$ cat config.mk
export PLATFORM = ihp-sg13g2
export DESIGN_NAME = file_mem_burst_adapter
export DESIGN_NICKNAME = d
export VERILOG_FILES = /design/src/rtl/file_mem_pkg.sv /design/src/rtl/file_mem_resp_fifo.sv /design/src/rtl/file_mem_burst_adapter.sv
export SDC_FILE = /design/constraint.sdc
export NUM_CORES = 1
export LEC_CHECK = 0
export BUFFER_PORTS_ARGS = -buffer_cell sg13g2_buf_2
export CAP_MARGIN = 10
export CORE_MARGIN = 20
export CORE_UTILIZATION = 53
export DETAILED_ROUTE_END_ITERATION = 8
export PLACE_DENSITY = 0.9
export SLEW_MARGIN = 20
export SYNTH_ARGS = -nofsm -noshare
export SYNTH_HDL_FRONTEND = slang
export SYNTH_SLANG_ARGS = --single-unit
$ cat constraint.sdc
create_clock -name clock -period 2.3 [get_ports clock]
set_input_delay 0.345 -clock clock [delete_from_list [all_inputs] [get_ports clock]]
set_output_delay 0.345 -clock clock [all_outputs]
set_load 0.03 [all_outputs]
$ cat src/rtl/file_mem_pkg.sv
// Shared types and constants for the file-memory burst adapter.
package file_mem_pkg;

  typedef enum logic [1:0] {
    IDLE,
    READ,
    WRITE,
    WACK
  } state_e;

  localparam int unsigned RESP_FIFO_DEPTH = 2;
  localparam int unsigned RESP_CNT_BITS   = $clog2(RESP_FIFO_DEPTH + 1);
  localparam int unsigned RESP_PTR_BITS   = (RESP_FIFO_DEPTH > 1) ? $clog2(RESP_FIFO_DEPTH) : 1;

endpackage

$ cat src/rtl/file_mem_resp_fifo.sv
// Small response FIFO holding read beats (data + last flag) until the
// upstream read channel accepts them.
module file_mem_resp_fifo
  import file_mem_pkg::*;
#(
  parameter int unsigned DATA_BITS = 64
) (
  input  logic                     clock,
  input  logic                     reset,
  input  logic                     push_i,
  input  logic [DATA_BITS-1:0]     push_data_i,
  input  logic                     push_last_i,
  input  logic                     pop_i,
  output logic                     valid_o,
  output logic [DATA_BITS-1:0]     data_o,
  output logic                     last_o,
  output logic [RESP_CNT_BITS-1:0] count_o
);

  logic [DATA_BITS-1:0]     data_q [RESP_FIFO_DEPTH];
  logic                     last_q [RESP_FIFO_DEPTH];
  logic [RESP_PTR_BITS-1:0] rd_ptr_q, rd_ptr_d;
  logic [RESP_PTR_BITS-1:0] wr_ptr_q, wr_ptr_d;
  logic [RESP_CNT_BITS-1:0] count_q, count_d;

  function automatic logic [RESP_PTR_BITS-1:0] ptr_inc(input logic [RESP_PTR_BITS-1:0] p);
    return (p == RESP_PTR_BITS'(RESP_FIFO_DEPTH - 1)) ? '0 : p + 1'b1;
  endfunction

  always_comb begin
    rd_ptr_d = rd_ptr_q;
    wr_ptr_d = wr_ptr_q;
    count_d  = count_q;
    if (push_i) wr_ptr_d = ptr_inc(wr_ptr_q);
    if (pop_i)  rd_ptr_d = ptr_inc(rd_ptr_q);
    if (push_i && !pop_i)      count_d = count_q + 1'b1;
    else if (!push_i && pop_i) count_d = count_q - 1'b1;
  end

  always_ff @(posedge clock) begin
    if (!reset) begin
      rd_ptr_q <= '0;
      wr_ptr_q <= '0;
      count_q  <= '0;
      for (int unsigned i = 0; i < RESP_FIFO_DEPTH; i++) begin
        data_q[i] <= '0;
        last_q[i] <= 1'b0;
      end
    end else begin
      rd_ptr_q <= rd_ptr_d;
      wr_ptr_q <= wr_ptr_d;
      count_q  <= count_d;
      if (push_i) begin
        data_q[wr_ptr_q] <= push_data_i;
        last_q[wr_ptr_q] <= push_last_i;
      end
    end
  end

  // Outputs are forced to zero while empty so stale entries never leak out.
  assign valid_o = (count_q != '0);
  assign data_o  = valid_o ? data_q[rd_ptr_q] : '0;
  assign last_o  = valid_o ? last_q[rd_ptr_q] : 1'b0;
  assign count_o = count_q;

endmodule

$ cat src/rtl/file_mem_burst_adapter.sv
// Converts burst read/write commands into single-beat accesses on a
// file-memory port that performs an access every clock.
module file_mem_burst_adapter
  import file_mem_pkg::*;
#(
  parameter int unsigned ADDR_BITS = 32,
  parameter int unsigned DATA_BITS = 64,
  parameter int unsigned LEN_BITS  = 8
) (
  input  logic                 clock,
  input  logic                 reset,
  input  logic                 req_valid,
  output logic                 req_ready,
  input  logic [ADDR_BITS-1:0] req_addr,
  input  logic [LEN_BITS-1:0]  req_len,
  input  logic                 req_write,
  input  logic                 wdata_valid,
  output logic                 wdata_ready,
  input  logic [DATA_BITS-1:0] wdata,
  output logic                 rdata_valid,
  input  logic                 rdata_ready,
  output logic [DATA_BITS-1:0] rdata,
  output logic                 rdata_last,
  output logic                 wack_valid,
  input  logic                 wack_ready,
  output logic                 mem_req_valid,
  output logic [ADDR_BITS-1:0] mem_req_addr,
  output logic [DATA_BITS-1:0] mem_req_data,
  output logic                 mem_req_r_wb,
  input  logic [DATA_BITS-1:0] mem_resp_data
);

  localparam logic [ADDR_BITS-1:0] ADDR_STEP = ADDR_BITS'(DATA_BITS / 8);

  state_e                   state_q, state_d;
  logic [ADDR_BITS-1:0]     addr_q, addr_d;
  logic [LEN_BITS-1:0]      len_q, len_d;
  logic [LEN_BITS-1:0]      beat_q, beat_d;
  logic                     issued_all_q, issued_all_d;
  logic                     inflight_q, inflight_d;
  logic                     inflight_last_q, inflight_last_d;

  logic                     fifo_valid;
  logic [RESP_CNT_BITS-1:0] fifo_count;
  logic                     rd_pop;
  logic                     rd_issue;
  logic                     wr_beat;
  logic [RESP_CNT_BITS:0]   occupancy;

  assign rd_pop = fifo_valid && rdata_ready;
  // A pop in the same cycle frees a slot, which is what sustains 1 beat/cycle.
  assign occupancy = (RESP_CNT_BITS+1)'(fifo_count) + (RESP_CNT_BITS+1)'(inflight_q)
                   - (RESP_CNT_BITS+1)'(rd_pop);
  assign rd_issue  = (state_q == READ) && !issued_all_q
                   && (occupancy < (RESP_CNT_BITS+1)'(RESP_FIFO_DEPTH));
  assign wr_beat   = (state_q == WRITE) && wdata_valid;

  always_ff @(posedge clock) begin
    if (!reset) begin
      state_q         <= IDLE;
      addr_q          <= '0;
      len_q           <= '0;
      beat_q          <= '0;
      issued_all_q    <= 1'b0;
      inflight_q      <= 1'b0;
      inflight_last_q <= 1'b0;
    end else begin
      state_q         <= state_d;
      addr_q          <= addr_d;
      len_q           <= len_d;
      beat_q          <= beat_d;
      issued_all_q    <= issued_all_d;
      inflight_q      <= inflight_d;
      inflight_last_q <= inflight_last_d;
    end
  end

  always_comb begin
    state_d         = state_q;
    addr_d          = addr_q;
    len_d           = len_q;
    beat_d          = beat_q;
    issued_all_d    = issued_all_q;
    inflight_d      = rd_issue;
    inflight_last_d = rd_issue && (beat_q == len_q);
    unique case (state_q)
      IDLE: begin
        if (req_valid) begin
          addr_d       = req_addr;
          len_d        = req_len;
          beat_d       = '0;
          issued_all_d = 1'b0;
          state_d      = req_write ? WRITE : READ;
        end
      end
      READ: begin
        if (rd_issue) begin
          addr_d = addr_q + ADDR_STEP;
          beat_d = beat_q + 1'b1;
          if (beat_q == len_q) issued_all_d = 1'b1;
        end
        if (rd_pop && rdata_last) state_d = IDLE;
      end
      WRITE: begin
        if (wr_beat) begin
          addr_d = addr_q + ADDR_STEP;
          beat_d = beat_q + 1'b1;
          if (beat_q == len_q) state_d = WACK;
        end
      end
      WACK: begin
        if (wack_ready) state_d = IDLE;
      end
      default: state_d = IDLE;
    endcase
  end

  always_comb begin
    req_ready     = (state_q == IDLE);
    wdata_ready   = (state_q == WRITE);
    wack_valid    = (state_q == WACK);
    mem_req_valid = rd_issue || wr_beat;
    mem_req_r_wb  = !wr_beat;
    mem_req_addr  = (rd_issue || wr_beat) ? addr_q : '0;
    mem_req_data  = wr_beat ? wdata : '0;
  end

  file_mem_resp_fifo #(
    .DATA_BITS(DATA_BITS)
  ) u_resp_fifo (
    .clock      (clock),
    .reset      (reset),
    .push_i     (inflight_q),
    .push_data_i(mem_resp_data),
    .push_last_i(inflight_last_q),
    .pop_i      (rd_pop),
    .valid_o    (fifo_valid),
    .data_o     (rdata),
    .last_o     (rdata_last),
    .count_o    (fifo_count)
  );

  assign rdata_valid = fifo_valid;

endmodule

$ cat ihp-sg13g2_excerpts/config.mk
# Some lines of ihp-sg13g2/config.mk
# A value set with ?= is a default, which the design's own settings replace.
export DONT_USE_CELLS += \
sg13g2_lgcp_1 \
sg13g2_sighold \
sg13g2_slgcp_1 \
sg13g2_dfrbp_2
export MIN_ROUTING_LAYER    ?= Metal2
export MAX_ROUTING_LAYER    ?= Metal5
$ cat ihp-sg13g2_excerpts/tech.lef
# Some lines of ihp-sg13g2/lef/sg13g2_tech.lef
LAYER Metal1
  TYPE ROUTING ;
  DIRECTION HORIZONTAL ;
  PITCH 0.42 ;
  WIDTH 0.16 ;
END Metal1
LAYER Metal2
  TYPE ROUTING ;
  DIRECTION VERTICAL ;
  PITCH 0.48 ;
  WIDTH 0.20 ;
END Metal2
LAYER Metal3
  TYPE ROUTING ;
  DIRECTION HORIZONTAL ;
  PITCH 0.42 ;
  WIDTH 0.20 ;
END Metal3
LAYER Metal4
  TYPE ROUTING ;
  DIRECTION VERTICAL ;
  PITCH 0.48 ;
  WIDTH 0.20 ;
END Metal4
LAYER Metal5
  TYPE ROUTING ;
  DIRECTION HORIZONTAL ;
  PITCH 0.42 ;
  WIDTH 0.20 ;
END Metal5
# Some lines of ihp-sg13g2/lef/sg13g2_stdcell.lef
SITE CoreSite
  CLASS CORE ;
  SIZE 0.48 BY 3.78 ;
END CoreSite
$ cat ihp-sg13g2_excerpts/setRC.tcl
# Some lines of ihp-sg13g2/setRC.tcl
# kohm/um and pF/um, for estimates until the routed wires are extracted.
set_layer_rc -layer Metal2 -resistance 2.53519E-03 -capacitance 1.69121E-04
set_layer_rc -layer Metal3 -resistance 1.54329E-03 -capacitance 1.82832E-04
set_layer_rc -layer Metal4 -resistance 6.31424E-04 -capacitance 1.66454E-04
set_layer_rc -layer Metal5 -resistance 6.84051E-04 -capacitance 8.57431E-05
set_wire_rc -signal -resistance 2.07259E-03 -capacitance 1.73072E-04
set_wire_rc -clock -resistance 2.48603E-03 -capacitance 1.44812E-04
$ cat ihp-sg13g2_excerpts/cells.lib
/* An excerpt, not the whole library; the values are those that the flow read. It holds, for a
   selection of cell families, the type with the most total area after synthesis of the first run.
   Some cells of the worst setup path after synthesis of the first run are included. Delay tables
   are given for some arcs of that path, cut to the rows and columns near its slews and loads. Of an
   arc's conditions, only those that set its delay on the path are kept. Everything else is left
   out. */
/* ihp-sg13g2/lib/sg13g2_stdcell_typ_1p20V_25C.lib */
library (sg13g2_stdcell_typ_1p20V_25C) {
  delay_model : table_lookup;
  capacitive_load_unit (1,pf);
  leakage_power_unit : "1pW";
  time_unit : "1ns";
  voltage_unit : "1V";
  nom_temperature : 25;
  nom_voltage : 1.2;
  operating_conditions (sg13g2_stdcell_typ_1p20V_25C) {
    process : 1;
    temperature : 25;
    voltage : 1.2;
  }
  lu_table_template (TIMING_DELAY_7x7ds1) {
    variable_1 : input_net_transition;
    variable_2 : total_output_net_capacitance;
  }
  cell (sg13g2_a21oi_1) {
    area : 9.072;
    cell_leakage_power : 114.477;
    pin (Y) {
      direction : "output";
      function : "!((A1*A2)+B1)";
    }
    pin (A1) {
      direction : "input";
      capacitance : 0.00301392;
      rise_capacitance : 0.00298592;
      fall_capacitance : 0.00304192;
    }
    pin (A2) {
      direction : "input";
      capacitance : 0.00304949;
      rise_capacitance : 0.00309582;
      fall_capacitance : 0.00300316;
    }
    pin (B1) {
      direction : "input";
      capacitance : 0.00287829;
      rise_capacitance : 0.0029488;
      fall_capacitance : 0.00280779;
    }
  }
  cell (sg13g2_a221oi_1) {
    area : 14.5152;
    pin (Y) {
      direction : "output";
      function : "!((A1*A2)+(B1*B2)+C1)";
      timing () {
        related_pin : "A1";
        timing_sense : negative_unate;
        timing_type : combinational;
        when : "(A2 * !B1 * !B2 * !C1)";
        cell_fall (TIMING_DELAY_7x7ds1) {
          index_1 ("0.0186, 0.0966, 0.174");
          index_2 ("0.001, 0.0234");
          values ( \
            "0.0513112, 0.151401", \
            "0.0874307, 0.193523", \
            "0.111719, 0.232021" \
          );
        }
      }
    }
    pin (A1) {
      direction : "input";
      capacitance : 0.00296655;
      rise_capacitance : 0.00294125;
      fall_capacitance : 0.00299185;
    }
    pin (A2) {
      direction : "input";
      capacitance : 0.00300247;
      rise_capacitance : 0.00305076;
      fall_capacitance : 0.00295419;
    }
    pin (B1) {
      direction : "input";
      capacitance : 0.00292453;
      rise_capacitance : 0.00291621;
      fall_capacitance : 0.00293285;
    }
    pin (B2) {
      direction : "input";
      capacitance : 0.00302059;
      rise_capacitance : 0.00308525;
      fall_capacitance : 0.00295594;
    }
    pin (C1) {
      direction : "input";
      capacitance : 0.0028559;
      rise_capacitance : 0.00293337;
      fall_capacitance : 0.00277843;
    }
  }
  cell (sg13g2_buf_4) {
    area : 14.5152;
    pin (X) {
      direction : "output";
      function : "A";
      timing () {
        related_pin : "A";
        timing_sense : positive_unate;
        timing_type : combinational;
        cell_fall (TIMING_DELAY_7x7ds1) {
          index_1 ("0.0186, 0.0966");
          index_2 ("0.001, 0.0936");
          values ( \
            "0.0624446, 0.126646", \
            "0.0998451, 0.165055" \
          );
        }
      }
    }
    pin (A) {
      direction : "input";
      capacitance : 0.00370215;
      rise_capacitance : 0.0038592;
      fall_capacitance : 0.00354511;
    }
  }
  cell (sg13g2_dfrbpq_1) {
    area : 48.9888;
    cell_leakage_power : 510.516;
    pin (Q) {
      direction : "output";
      function : "IQ";
      timing () {
        related_pin : "CLK";
        timing_sense : non_unate;
        timing_type : rising_edge;
        cell_rise (TIMING_DELAY_7x7ds1) {
          index_1 ("0.0186, 0.0966");
          index_2 ("0.001, 0.0234");
          values ( \
            "0.156312, 0.221556", \
            "0.193883, 0.259702" \
          );
        }
      }
    }
    pin (CLK) {
      direction : "input";
      capacitance : 0.00276968;
      rise_capacitance : 0.00296935;
      fall_capacitance : 0.00253673;
    }
    pin (D) {
      direction : "input";
      capacitance : 0.00141962;
      rise_capacitance : 0.00140953;
      fall_capacitance : 0.00142972;
    }
    pin (RESET_B) {
      direction : "input";
      capacitance : 0.00508666;
      rise_capacitance : 0.00509659;
      fall_capacitance : 0.00507838;
    }
    ff (IQ,IQN) {
      clear : "RESET_B'";
      clocked_on : "CLK";
      next_state : "D";
    }
  }
  cell (sg13g2_nor2b_1) {
    area : 9.072;
    pin (Y) {
      direction : "output";
      function : "!(A+!B_N)";
      timing () {
        related_pin : "A";
        timing_sense : negative_unate;
        timing_type : combinational;
        cell_rise (TIMING_DELAY_7x7ds1) {
          index_1 ("0.0186, 0.0966, 0.174");
          index_2 ("0.0234, 0.039");
          values ( \
            "0.168088, 0.258256", \
            "0.20336, 0.293643", \
            "0.236802, 0.328509" \
          );
        }
      }
      timing () {
        related_pin : "B_N";
        timing_sense : positive_unate;
        timing_type : combinational;
        cell_rise (TIMING_DELAY_7x7ds1) {
          index_1 ("0.0186, 0.0966");
          index_2 ("0.001, 0.0234");
          values ( \
            "0.0718906, 0.203199", \
            "0.105429, 0.236985" \
          );
        }
      }
    }
    pin (A) {
      direction : "input";
      capacitance : 0.00292348;
      rise_capacitance : 0.00299738;
      fall_capacitance : 0.00284958;
    }
    pin (B_N) {
      direction : "input";
      capacitance : 0.00226593;
      rise_capacitance : 0.00229613;
      fall_capacitance : 0.00223574;
    }
  }
  cell (sg13g2_nor2b_2) {
    area : 12.7008;
    pin (Y) {
      direction : "output";
      function : "!(A+!B_N)";
      timing () {
        related_pin : "B_N";
        timing_sense : positive_unate;
        timing_type : combinational;
        cell_rise (TIMING_DELAY_7x7ds1) {
          index_1 ("0.0186, 0.0966");
          index_2 ("0.001, 0.0468, 0.078");
          values ( \
            "0.0785573, 0.213982, 0.30378", \
            "0.116584, 0.252127, 0.34221" \
          );
        }
      }
    }
    pin (A) {
      direction : "input";
      capacitance : 0.00567165;
      rise_capacitance : 0.00582798;
      fall_capacitance : 0.00551533;
    }
    pin (B_N) {
      direction : "input";
      capacitance : 0.00268047;
      rise_capacitance : 0.00272502;
      fall_capacitance : 0.00263592;
    }
  }
  cell (sg13g2_o21ai_1) {
    area : 9.072;
    cell_leakage_power : 126.64;
    pin (Y) {
      direction : "output";
      function : "!((A1+A2)*B1)";
    }
    pin (A1) {
      direction : "input";
      capacitance : 0.00337155;
      rise_capacitance : 0.00346418;
      fall_capacitance : 0.00327892;
    }
    pin (A2) {
      direction : "input";
      capacitance : 0.0033406;
      rise_capacitance : 0.00352754;
      fall_capacitance : 0.00315366;
    }
    pin (B1) {
      direction : "input";
      capacitance : 0.00320963;
      rise_capacitance : 0.00329962;
      fall_capacitance : 0.00311964;
    }
  }
}
== Yosys cells after proc, flatten, opt, wreduce, memory -nomap -nowiden ==
Memory sizes are Yosys's and may differ from the RTL's. A register that Yosys moved wholly into a read port is not among the register bits.
Cells that the tools add are included.

* Add/subtract/negate cells: 8
* Magnitude comparators: 1
* Eq/ne operators: 11
* Muxes and demuxes: 41
* Reduce and logical (&&, ||, !) cells: 24

{| class="wikitable"
|+ Operator list
! cell !! count
|-
| $mux 64 || 3
|-
| $mux 32 || 4
|-
| $pmux 32 s3 || 1
|-
| $reduce_or 64->1 || 1
|-
| $add 32x4->32 const B || 1
|-
| $mux 8 || 3
|-
| $pmux 8 s3 || 1
|-
| $mux 1 || 19
|-
| $mux 2 || 8
|-
| $ne 2x1->1 const B || 5
|-
| $add 8x1->8 const B || 1
|-
| $eq 8x8->1 || 1
|-
| $logic_and 1x1->1 || 8
|-
| $pmux 2 s4 || 1
|-
| $reduce_and 4->1 || 2
|-
| $reduce_bool 2->1 || 3
|-
| $reduce_and 5->1 || 1
|-
| $eq 2x2->1 const B || 2
|-
| $logic_not 1->1 || 4
|-
| $ne 2x2->1 const B || 2
|-
| $add 2x1->3 || 1
|-
| $lt 3x2->1 const B || 1
|-
| $reduce_bool 3->1 || 1
|-
| $sub 3x1->3 || 1
|-
| other kinds (9) || 10
|}

* Flip-flop bits (word level): 57
* RAM bits: 130
* Input bits: 175
* Output and inout bits: 167
* Word-level logic and storage cells: 97
* Memories kept: 2

{| class="wikitable"
|+ Memory list
! name !! words !! bits a word !! rd ports !! clocked after Yosys merged registers in !! write ports !! RTL line !! RTL
|-
| u_resp_fifo.data_q || 2 || 64 || 1 || 1 || 2 || file_mem_resp_fifo.sv:20 || <nowiki>logic [DATA_BITS-1:0] data_q [RESP_FIFO_DEPTH];</nowiki>
|-
| u_resp_fifo.last_q || 2 || 1 || 1 || 1 || 2 || file_mem_resp_fifo.sv:21 || <nowiki>logic last_q [RESP_FIFO_DEPTH];</nowiki>
|}

== Longest topological paths before layout ==
Gate-level depths: netlist of the first run.

* Word-level depth: 7
* Mapped depth: 12
* Mapped depth without buffers: 8

== Hierarchy ==
A second synthesis of the first run with hierarchy kept.

* Cell total of the unflattened synthesis: 1,226
* Area total of the unflattened synthesis: 19,609.3 um^2

{| class="wikitable"
|+ By module, submodules not included
! module !! instances !! cells each !! area each (um^2) !! sequential area each (um^2)
|-
| file_mem_resp_fifo || 1 || 743 || 12,668.1 || 6,613.5
|-
| file_mem_burst_adapter || 1 || 483 || 6,941.2 || 2,596.4
|}

== Least setup slack after synthesis of the first run ==
OpenSTA, ideal clock, no wires.

* Kind: reg2out
* Start point: register state_q[0]
* End point: output mem_req_addr[0]
* Arrival time: 1.193 ns
* Required time: 1.955 ns
* Slack: 0.762 ns
* Stages on the path, launching flop included: 10
* Path buffers: 5
* Cell sequence: dfrbpq_1 buf_8 nor2b_1 buf_2 nor2b_2 a221oi_1 buf_1 buf_4 buf_1 nor2b_1

* Longest elaborated chain between the ends: 5
* Elaborated cells between the ends (all ways): 7
* Those cells by class: eq/ne: 2; mux: 1; reduce/logical: 4

{| class="wikitable"
|+ RTL lines
! what !! RTL line !! RTL
|-
| start: declaration || file_mem_burst_adapter.sv:35 || <nowiki>state_e state_q, state_d;</nowiki>
|-
| start signal: assignment || file_mem_burst_adapter.sv:68 || <nowiki>state_q <= state_d;</nowiki>
|-
| $eq 2x1->1 || file_mem_burst_adapter.sv:54 || <nowiki>assign rd_issue = (state_q == READ) && !issued_all_q</nowiki>
|-
| $logic_and 1x1->1 || file_mem_burst_adapter.sv:54 ||
|-
| $logic_and 1x1->1 || file_mem_burst_adapter.sv:55 || <nowiki>&& (occupancy < (RESP_CNT_BITS+1)'(RESP_FIFO_DEPTH));</nowiki>
|-
| $logic_or 1x1->1 (*) || file_mem_burst_adapter.sv:124 || <nowiki>mem_req_addr = (rd_issue || wr_beat) ? addr_q : '0;</nowiki>
|-
| $mux 32 (*) || file_mem_burst_adapter.sv:124 ||
|-
| end: declaration || file_mem_burst_adapter.sv:27 || <nowiki>output logic [ADDR_BITS-1:0] mem_req_addr,</nowiki>
|}

Every way passes the cells marked *; elsewhere a longest branch is shown, timed or not.

== Worst setup path in the final report of the first run ==
* Start point: register state_q[1]
* End point: output mem_req_data[10]

* Longest elaborated chain between the ends: 3

{| class="wikitable"
|+ RTL lines
! what !! RTL line !! RTL
|-
| $eq 2x2->1 || file_mem_burst_adapter.sv:56 || <nowiki>assign wr_beat = (state_q == WRITE) && wdata_valid;</nowiki>
|-
| $logic_and 1x1->1 || file_mem_burst_adapter.sv:56 ||
|-
| $mux 64 || file_mem_burst_adapter.sv:125 || <nowiki>mem_req_data = wr_beat ? wdata : '0;</nowiki>
|-
| end: declaration || file_mem_burst_adapter.sv:28 || <nowiki>output logic [DATA_BITS-1:0] mem_req_data,</nowiki>
|}

Every way passes these cells.

== Use of the excerpt's cells after synthesis of the first run ==
{| class="wikitable"
|+ Cells by type
! library cell !! count !! area of all instances (um^2)
|-
| dfrbpq_1 || 188 || 9,209.9
|-
| a21oi_1 || 104 || 943.5
|-
| o21ai_1 || 100 || 907.2
|-
| nor2b_1 || 34 || 308.4
|-
| a221oi_1 || 13 || 188.7
|-
| buf_4 || 6 || 87.1
|-
| nor2b_2 || 2 || 25.4
|-
| other types (29) || 795 || 6,683.3
|-
| total || 1,242 || 18,353.5
|}

== Cell delays on the worst setup path before layout of the first run ==
OpenSTA, ideal clock, no wires.

* Kind: reg2out
* Launch clock arrival: 0.0000 ns

{| class="wikitable"
|+ Arcs
! library cell !! arc !! edges !! input transition (ns) !! fanout !! output load (pF) !! arc delay (ns) !! arrival at the output (ns)
|-
| dfrbpq_1 || CLK -> Q || rise -> rise || 0.0000 || 1 || 0.0087 || 0.1698 || 0.1698
|-
| buf_8 || A -> X || rise -> rise || 0.0467 || 6 || 0.0181 || 0.0763 || 0.2460
|-
| nor2b_1 || B_N -> Y || rise -> rise || 0.0239 || 1 || 0.0027 || 0.0839 || 0.3300
|-
| buf_2 || A -> X || rise -> rise || 0.0448 || 7 || 0.0208 || 0.0992 || 0.4291
|-
| nor2b_2 || B_N -> Y || rise -> rise || 0.0543 || 3 || 0.0090 || 0.1195 || 0.5486
|-
| a221oi_1 || A1 -> Y || rise -> fall || 0.0590 || 1 || 0.0022 || 0.0757 || 0.6243
|-
| buf_1 || A -> X || fall -> fall || 0.0767 || 3 || 0.0118 || 0.1043 || 0.7286
|-
| buf_4 || A -> X || fall -> fall || 0.0472 || 10 || 0.0291 || 0.0958 || 0.8244
|-
| buf_1 || A -> X || fall -> fall || 0.0376 || 10 || 0.0285 || 0.1277 || 0.9520
|-
| nor2b_1 || A -> Y || fall -> rise || 0.0951 || 1 || 0.0300 || 0.2409 || 1.1929
|}

* Arrival time: 1.1929 ns
* Required time: 1.9550 ns
* Slack: 0.7621 ns

==> results.txt, run 1 <==
Hold WS -> 0.144 ns
first-pass GRT wire length -> 75,700 um
Post-CTS Hold Buffers -> 0
Max Clock Freq -> 472 MHz
initial antenna violation count -> 0
Skew-Pair Late Insertion Delay -> 0.38 ns
IO Port Bufs -> 341
max-slew violation count -> 0
area of all sequential standard cells -> 9210 sq um
ys flop type -> dfrbpq_1
die span in x -> 226 um
Critical Path End Type -> output port
setup violators final -> 0
Fill cells -> 1,496
Final min period -> 2.12 ns
Slowest-stage cell, CP -> dfrbpq_1
drc violations -> 0
layout cell share with drive strength beyond 1 -> 0.220
mux contribution to synthesized area -> 0.000989
status -> finished with violations
CP startpoint kind -> flop
yosys warns -> 1
DR vias/cell -> 5.69
leakage power -> 744 nW
clock sinks -> 188
core area -> 33,700 sq um
Layout Cells excl Fill -> 1,855
sequential fraction of the synthesis area -> 0.502
GRT Total Usage -> 0.127
Root Buffer -> buf_8
Setup TNS Final -> 0 ns
most common cell in the synthesized netlist -> dfrbpq_1
Worst-Margin Slew -> 0.469 ns
Post-Route WL -> 49,900 um
die height -> 226 um
grt ovf -> 0
die area -> 51,100 sq um
RSZ-0062 raised after global routing -> false
P&R area growth vs syn -> 33.3%
Avg Cell Area, Syn -> 14.8 sq um
routed len/inst -> 26.9 um
Fin. Hold Viols -> 0
failing checks -> max-fanout violations
largest net degree at the start of global routing -> 17
Rel. slew slack -> 0.813
synthesized area -> 18,400 sq um
Top Family by Delay on Critical Path -> buffers and inverters
combinational family with the most area after synthesis -> simple AND/OR/NAND/NOR gates
Critical Path Fanout Max -> 8
Worst Skew -> 0.0139 ns
XOR/XNOR share of the synthesized area -> 0.0127
post-route ant nets -> 0
Tap Cells -> 0
vias -> 10,558
htree depth -> 5
Final Worst Setup Slack -> 0.183 ns
Critical Path RT -> 1.96 ns
vias in the first global route -> 10,549
DR pass1 iterations -> 5
Nets -> 2,028
WP buf/inv -> 5
initial core utilization -> 0.545
CP Data Arrival Time -> 1.77 ns
max-fanout violation count -> 1
Synth top cells by count -> 188 x dfrbpq_1, 147 x inv_1, 104 x a21oi_1, 104 x nand2_1, 100 x o21ai_1
synthesized instance count -> 1,242
flops & latches, synth -> 188
area leader, netlist -> dfrbpq_1
total power per unit cell area -> 359 nW/um^2
CTS Buf Count -> 49
gpl congestion -> 0.591
simple-gate portion of the synthesized area -> 0.232
Clock Tree Buf Depth -> 3
multi-input logic area -> 7450 sq um
Compound-Gate Fraction of Synth Area -> 0.160
dominant cells by area after synthesis -> dfrbpq_1 50%, a21oi_1 5.1%, o21ai_1 4.9%, a22oi_1 4.4%, inv_1 4.4%
Worst VDD drop -> 0.00813 V
dpl cells -> 1,799
diodes inserted -> 0
# IOs -> 342
most used cell, CP -> buf_1
DPL Wire Length -> 38,700 um
1st-iter DRT viols -> 683
period utilisation layout -> 0.921
post-synth cell types -> 36
CTS tree -> done
CP Cell Sequence -> nor2b_2 > and2_2 > buf_1 > buf_1 > buf_2 > buf_1 > and2_1 > buf_2
worst slack, placed -> 0.447 ns
Worst-path clk slew -> 0.03 ns
total of max-cap violations -> 0
share of the synthesized area in the top cell type -> 0.502
crit path kind -> flop to output port
row cnt -> 48
HP Class -> input port to flop
crit-path max cell delay -> 0.21 ns
[cell families after synthesis]
family / Yosys count
flip-flops: 188
AND/OR/NAND/NOR: 482
buffers and inverters: 255
AO/OA/AOI/OAI: 299
XOR/XNOR: 16
multiplexers: 1
other: 1
[where the power goes]
part           internal (W)  switching, W  total [W]
clock               0.00207       0.00106    0.00313
sequential          0.00465     0.0000953    0.00475
combinational      0.000356      0.000564   0.000920
total               0.00708       0.00171    0.00880
[worst paths after layout]
kind	startpoint	slack, ns	cells past startpoint	end
worst max-delay path	state_q[1]$_SDFFE_PN0P_	0.18	8	mem_req_data[10]
worst min-delay path	req_len[2]	0.14	3	len_q[2]$_SDFFE_PN0P_
worst max register to register	addr_q[9]$_SDFFE_PN0P_	0.50	6	addr_q[31]$_SDFFE_PN0P_
worst min register to register	u_resp_fifo.last_q[1]$_DFF_P_	0.29	2	u_resp_fifo.last_q[1]$_DFF_P_
[per-layer routing]
layer | part of all wire | wire length (um) | track usage
Metal2 | 0.53 | 26500 | 0.334
Metal3 | 0.42 | 20700 | 0.186
Metal4 | 0.051 | 2540 | 0.00593
Metal5 | 0.0012 | 60 | 0
[cells in the final DEF, fill, tap and decap left out, types with 72 or more instances in the layout]
cell	n
tiehi	188
nand2_1	104
nand2b_1	72
o21ai_1	100
a21oi_1	104
buf_2	344
nand3_1	76
buf_1	135
inv_1	151
a22oi_1	74
dfrbpq_1	188
and2_1	74
[area by class of cell]
cell class	count	share of cell area
multi-input cells	798	0.305
inverters	149	0.0333
tie cells	188	0.0558
flip-flops and latches	188	0.376
clock inverters	4	0.000890
clock buffers	49	0.0615
repair buffers	479	0.168
[worst min-delay path, cell delays in order]
cell     delay [ns]
buf_2          0.06
nand2_1        0.03
a21oi_1        0.04
[repair_timing]
action	4_1_cts	5_1_grt
setup endpoints to repair	0	7
setup buffers	0	3
gates resized for setup	0	2
[sequential cells by signal, summed over array words and instances, names as in the netlist, named ones only]
| name | cells |
|---|---|
| addr_q | 32 |
| beat_q | 8 |
| inflight_last_q | 1 |
| inflight_q | 1 |
| issued_all_q | 1 |
| len_q | 8 |
| state_q | 2 |
| u_resp_fifo.count_o | 2 |
| u_resp_fifo.data_q | 128 |
| u_resp_fifo.last_q | 2 |
| u_resp_fifo.rd_ptr_q | 1 |
| u_resp_fifo.wr_ptr_q | 1 |
[metrics by stage]
step / area, sq um / util / power [W]
2_1_floorplan: 19700 / - / 0.00533
5_1_grt: 24500 / 0.726 / 0.00906
6_report: 24500 / 0.726 / 0.00880
4_1_cts: 24400 / 0.725 / 0.00878
3_5_place_dp: 22900 / 0.680 / 0.00567
3_3_place_gp: 22900 / 0.680 / 0.00565
Power figures use the tool's default switching activity.
==> run 2, diff against run 1 <==
==> constraint.sdc (replaced) <==
create_clock -name clock -period 2.05 [get_ports clock]
set_input_delay 0.1025 -clock clock [delete_from_list [all_inputs] [get_ports clock]]
set_output_delay 0.1025 -clock clock [all_outputs]
set_load 0.03 [all_outputs]
==> run 2 against run 1 <==
Global-route usage up 1.9 points. Power rose by 15%. Combinational power grew 30%. Worst setup slack worse by 0.051 ns. Largest power group unchanged. Count of clock-buffer cells in the layout did not move. Highest routed layer unchanged. First-iteration DRC count is 52% higher. Critical path depth grew 1. Critical endpoint is now mem_req_addr[2]. The flow still finishes with violations (max-fanout violations). Sequential cell count did not move. Sequential power grew 12%. Via count rose by 11%.
==> results.txt, run 2 (synthesized netlist as in run 1, its figures left out) <==
Nets -> 2,127 (+4.9%)
Critical Path RT -> 1.95 ns (about the same)
grt ovf -> 0 (unchanged)
Reg-to-Reg Start -> state_q[1]$_SDFFE_PN0P_
Final min period -> 1.92 ns
failing checks -> max-fanout violations
Critical Path End Type -> output port
Worst-path clk slew -> 0.03 ns (about the same)
HP Start -> reset
WP buf/inv -> 5 (unchanged)
HP Class -> input port to flop
DPL Wire Length -> 38,600 um (-0.27%)
status -> finished with violations
Top Family by Delay on Critical Path -> buffers and inverters
CTS tree -> done
Worst VDD drop -> 0.00741 V (-8.9%)
leakage power -> 696 nW (-6.4%)
Critical Path Fanout Max -> 8 (unchanged)
Setup TNS Final -> 0 ns (unchanged)
Final Util -> 0.774 (+0.0476)
most used cell, CP -> buf_1
worst hold endpoint -> beat_q[4]$_SDFFE_PN0P_
die area -> 51,100 sq um (unchanged)
crit-path max cell delay -> 0.25 ns (+0.04 ns)
largest net degree at the start of global routing -> 17 (unchanged)
1st-iter DRT viols -> 1,037 (+52%)
initial antenna violation count -> 0 (unchanged)
gpl congestion -> 0.587 (-0.74%)
CTS Buf Count -> 49 (unchanged)
die span in x -> 226 um (unchanged)
Root Buffer -> buf_8
CP Data Arrival Time -> 1.82 ns (+0.05 ns)
initial core utilization -> 0.545 (unchanged)
diodes inserted -> 0 (unchanged)
Worst Skew -> 0.0141 ns (+0.000167 ns)
Tap Cells -> 0 (unchanged)
max-slew violation count -> 0 (unchanged)
WHS Path Cells -> 3 (unchanged)
# IOs -> 342 (unchanged)
Rel. slew slack -> 0.804 (-0.00877)
RR Endpoint -> addr_q[16]$_SDFFE_PN0P_
r2r setup slk -> 0.17 ns (-0.33 ns)
max reg flops -> 128 (unchanged)
first-pass GRT wire length -> 86,200 um (+14%)
CP startpoint kind -> flop
drc violations -> 0 (unchanged)
setup violators final -> 0 (unchanged)
CP Depth -> 9 (+1)
crit path kind -> flop to output port
IO Port Bufs -> 341 (unchanged)
period utilisation layout -> 0.936
vias in the first global route -> 11,490 (+8.9%)
CP Cell Sequence -> nor2b_2 > nor2b_2 > a221oi_1 > buf_1 > buf_1 > buf_1 > buf_1 > nor2b_1 > buf_2
P&R area growth vs syn -> 42.0%
GRT Total Usage -> 0.147 (+0.0194)
Largest regs -> u_resp_fifo.data_q x128, addr_q x32
row cnt -> 48 (unchanged)
Max Clock Freq -> 521 MHz
Slowest-stage cell, CP -> dfrbpq_1
core area -> 33,700 sq um (unchanged)
post-route ant nets -> 0 (unchanged)
RSZ-0062 raised after global routing -> false
total of max-cap violations -> 0 (unchanged)
htree depth -> 5 (unchanged)
layout cell share with drive strength beyond 1 -> 0.215 (-0.00500)
Most flops, register -> u_resp_fifo.data_q
DR pass1 iterations -> 5 (unchanged)
max-fanout violation count -> 1 (unchanged)
reg2reg path depth -> 9 (+3)
Worst-Margin Slew -> 0.491 ns (+0.0220 ns)
Skew-Pair Late Insertion Delay -> 0.38 ns (about the same)
vias -> 11,711 (+11%)
commonest non-fill, non-tap cell in the layout -> buf_2
most frequent cells in the layout -> 353 x buf_2, 188 x dfrbpq_1, 188 x tiehi
routed len/inst -> 29.6 um (+10%)
clock sinks -> 188 (unchanged)
Clock Tree Buf Depth -> 3 (unchanged)
Post-Route WL -> 57,800 um (+16%)
die height -> 226 um (unchanged)
DR vias/cell -> 5.99 (+5.3%)
total power per unit cell area -> 387 nW/um^2 (+7.6%)
Fin. Hold Viols -> 0 (unchanged)
## run 2: cell count changes in the layout (fill, tap and decap cells not counted)
| cell | delta |
|---|---|
| buf_8 | +1 |
| buf_2 | +9 |
| dlygate4sd3_1 | +93 |
| buf_4 | +1 |
| nor2b_2 | +1 |
| nor2b_1 | -1 |
| buf_1 | -5 |
## run 2: cell type report
class	instances	area, sq um
repair buffers	578	5700
multi-input cells	798	7460
flip-flops and latches	188	9210
clock inverters	4	21.8
clock buffers	49	1500
tie cells	188	1360
inverters	149	815
fillers	1289	7630
## run 2: report_power, final
part	total [W]	switching, W	internal, W
Clock	0.00355	0.00122	0.00232
Sequential	0.00534	0.000114	0.00522
Combinational	0.00120	0.000692	0.000509
Total	0.0101	0.00203	0.00805
## run 2: tightest hold or removal path, cell delays in order
cell,delay (ns)
buf_2,0.10
nand2_2,0.09
nor2_1,0.05
## run 2: per-stage QoR
stage | instances | power [W] | cell area, sq um | setup WS (ns) | hold WS [ns]
after floorplan | 1429 | 0.00598 | 19700 | 0.671 | 0.208
after global placement | 1801 | 0.00635 | 23000 | 0.506 | 0.273
after detailed placement | 1802 | 0.00638 | 23000 | 0.382 | 0.278
after CTS | 1948 | 0.00996 | 26000 | 0.0297 | 0.00920
after global routing | 1954 | 0.0104 | 26100 | 0.00238 | 0.0169
final | 1954 | 0.0101 | 26100 | 0.131 | 0.00958
## run 2: routing by layer
| layer | vias to the layer above | track usage | wire (um) |
|---|---|---|---|
| Metal3 | 740 | 0.198 | 22600 |
| Metal4 | 10 | 0.0142 | 5060 |
| Metal2 | 5491 | 0.399 | 30200 |
| Metal1 | 5470 | - | - |
| Metal5 | - | 0 | 29 |
## run 2: worst max path at each step
stage | startpoint | to | slack, ns
after global routing | state_q[0]$_SDFFE_PN0P_ | mem_req_addr[2] | 0.002
after global placement | state_q[1]$_SDFFE_PN0P_ | addr_q[8]$_SDFFE_PN0P_ | 0.51
after detailed placement | state_q[1]$_SDFFE_PN0P_ | mem_req_data[51] | 0.38
after floorplan | state_q[0]$_SDFFE_PN0P_ | addr_q[24]$_SDFFE_PN0P_ | 0.67
after CTS | state_q[1]$_SDFFE_PN0P_ | mem_req_data[51] | 0.03
final | state_q[0]$_SDFFE_PN0P_ | mem_req_addr[2] | 0.13
## run 2: repair_timing
action,4_1_cts,5_1_grt
pin swaps,0,1
hold buffers,93,0
setup buffers,0,6
setup endpoints to repair,8,36
endpoints found under the hold margin,155,0
gates resized for setup,1,4
==> run 3, diff against run 2 <==
--- a/config.mk
+++ b/config.mk
@@ -7,7 +7,6 @@
 export LEC_CHECK = 0
 export BUFFER_PORTS_ARGS = -buffer_cell sg13g2_buf_2
 export CAP_MARGIN = 10
-export CORE_MARGIN = 20
 export CORE_UTILIZATION = 53
 export DETAILED_ROUTE_END_ITERATION = 8
 export PLACE_DENSITY = 0.9
==> run 3 against run 2 <==
The run still ends with max-fanout violations unresolved. Sequential share of layout area increased by 0.094 points. Critical path depth decreased by 1. Via count decreased by 0.13%. First-iteration DRC count decreased by 9.9%. Combinational power about the same. Register-to-register slack improved by 0.12 ns. Power decreased by 0.12%. Sequential power about the same. Global-route usage increased by 0.56 points. Critical path type unchanged. Largest cell class unchanged. Largest power group unchanged. Highest routed layer unchanged.
==> results.txt, run 3 (synthesized netlist as in run 1, its figures left out) <==
initial core utilization -> 0.545 (unchanged)
status -> finished with violations
Critical Path RT -> 1.95 ns (about the same)
total power per unit cell area -> 387 nW/um^2 (+0.14%)
Worst Skew -> 0.00875 ns (-0.00531 ns)
gpl congestion -> 0.587 (about the same)
r2r setup slk -> 0.29 ns (+0.12 ns)
layout cell share with drive strength beyond 1 -> 0.213 (-0.00212)
Max Clock Freq -> 527 MHz (+1.1%)
max-slew violation count -> 0 (unchanged)
worst setup path end -> mem_req_addr[2]
htree depth -> 5 (unchanged)
vias -> 11,696 (-0.13%)
first-pass GRT wire length -> 85,500 um (-0.71%)
Worst VDD drop -> 0.00646 V (-13%)
Final min period -> 1.90 ns (-0.0200 ns)
P&R area growth vs syn -> 41.7%
most frequent cells in the layout -> 351 x buf_2, 188 x dfrbpq_1, 188 x tiehi
Largest regs -> u_resp_fifo.data_q x128, addr_q x32
grt ovf -> 0 (unchanged)
failing checks -> max-fanout violations
Most flops, register -> u_resp_fifo.data_q
die area -> 48,900 sq um (-4.4%)
Nets -> 2,123 (-0.19%)
Final Util -> 0.772 (-0.00205)
CP Data Arrival Time -> 1.80 ns (-0.02 ns)
Crit. Startpoint -> state_q[0]$_SDFFE_PN0P_
routed len/inst -> 29.4 um (-0.67%)
Clock Tree Buf Depth -> 3 (unchanged)
reg2reg path depth -> 9 (unchanged)
CP Cell Sequence -> nor2b_1 > nor2b_2 > a221oi_1 > buf_2 > buf_2 > buf_1 > nor2b_1 > buf_2
max reg flops -> 128 (unchanged)
diodes inserted -> 0 (unchanged)
period utilisation layout -> 0.926 (-0.00974)
drc violations -> 0 (unchanged)
commonest non-fill, non-tap cell in the layout -> buf_2
Reg-to-Reg Start -> state_q[1]$_SDFFE_PN0P_
Fin. Hold Viols -> 0 (unchanged)
Hold WS -> 0.0182 ns (+0.00863 ns)
1st-iter DRT viols -> 934 (-9.9%)
crit-path max cell delay -> 0.26 ns (about the same)
die height -> 221 um (-2.2%)
vias in the first global route -> 11,337 (-1.3%)
Metal4 WL post-DR -> 4600 um (-9.0%)
leakage power -> 690 nW (-0.92%)
total of max-cap violations -> 0 (unchanged)
DR pass1 iterations -> 5 (unchanged)
GRT Total Usage -> 0.152 (+0.00562)
die span in x -> 221 um (-2.2%)
setup violators final -> 0 (unchanged)
Critical Path End Type -> output port
wire length on Metal2 -> 30,600 um (+1.5%)
Post-Route WL -> 57,300 um (-0.87%)
RR Endpoint -> addr_q[8]$_SDFFE_PN0P_
Layout Cells excl Fill -> 1,950 (-0.20%)
Skew-Pair Late Insertion Delay -> 0.38 ns (about the same)
crit path kind -> flop to output port
CP startpoint kind -> flop
Worst-path clk slew -> 0.03 ns (about the same)
Rel. slew slack -> 0.806 (+0.00170)
clock sinks -> 188 (unchanged)
Setup TNS Final -> 0 ns (unchanged)
# IOs -> 342 (unchanged)
core area -> 33,700 sq um (unchanged)
Root Buffer -> buf_8
most used cell, CP -> buf_2
CTS tree -> done
post-route ant nets -> 0 (unchanged)
CTS Buf Count -> 49 (unchanged)
dpl cells -> 1,802 (unchanged)
DPL Wire Length -> 38,500 um (-0.28%)
Metal3 routed WL -> 22,000 um (-2.3%)
IO Port Bufs -> 341 (unchanged)
HP Class -> input port to flop
Critical Path Fanout Max -> 7 (-1)
Slowest-stage cell, CP -> nor2b_1
DR vias/cell -> 6.00 (about the same)
row cnt -> 48 (unchanged)
Tap Cells -> 0 (unchanged)
RSZ-0062 raised after global routing -> false
Worst-Margin Slew -> 0.486 ns (-0.00426 ns)
initial antenna violation count -> 0 (unchanged)
largest net degree at the start of global routing -> 17 (unchanged)
max-fanout violation count -> 1 (unchanged)
-- run 3: cell count changes in the layout (fill, tap and decap cells not counted), sizes merged --
cell / delta
buf: -3
dlygate4sd3: -1
-- run 3: power breakdown --
group / switching (W) / internal [W]
registers: 0.000109 / 0.00522
logic: 0.000691 / 0.000500
clock network: 0.00123 / 0.00232
total: 0.00203 / 0.00804
-- run 3: worst min-delay path by stage --
stage	startpoint	endpoint	slack [ns]	depth (start not counted)
final	req_addr[20]	addr_q[20]$_SDFFE_PN0P_	0.02	4
after global placement	req_len[1]	len_q[1]$_SDFFE_PN0P_	0.27	3
after CTS	req_addr[20]	addr_q[20]$_SDFFE_PN0P_	0.004	4
after global routing	req_addr[9]	addr_q[9]$_SDFFE_PN0P_	0.004	4
after floorplan	req_addr[0]	addr_q[0]$_SDFFE_PN0P_	0.21	2
after detailed placement	req_len[7]	len_q[7]$_SDFFE_PN0P_	0.28	3
-- run 3: timing repair --
action	CTS	global route
setup endpoints to repair	10	12
setup buffers	2	1
gates resized for setup	1	4
endpoints found under the hold margin	161	0
pin swaps	1	0
hold buffers	92	0
-- run 3: metal layers --
| metal | vias to the layer above | track usage | share of wire |
|---|---|---|---|
| Metal2 | 5508 | 0.412 | 0.53 |
| Metal4 | 14 | 0.0134 | 0.080 |
| Metal1 | 5466 | - | - |
| Metal5 | - | 0 | 0.0010 |
| Metal3 | 708 | 0.206 | 0.38 |
-- run 3: final cells by class --
type / count / area, sq um
fillers: 1354 / 7700
inverters: 149 / 815
multi-input cells: 798 / 7450
clock inverters: 4 / 21.8
repair buffers: 574 / 5640
flip-flops and latches: 188 / 9210
tie cells: 188 / 1360
clock buffers: 49 / 1500
-- run 3: per-stage QoR --
step / area (sq um) / power [W] / worst slack [ns]
2_1_floorplan: 19700 / 0.00598 / 0.671
3_3_place_gp: 22900 / 0.00634 / 0.408
3_5_place_dp: 22900 / 0.00637 / 0.329
4_1_cts: 26000 / 0.00996 / 0.0155
5_1_grt: 26000 / 0.0103 / 0.0345
6_report: 26000 / 0.0101 / 0.151
-- run 3: critical path: cells and delay by family (launching register included) --
family          cells  cell delay, ns
simple gates        3            0.57
buf+inv             4            0.55
flops               1            0.22
compound gates      1            0.09
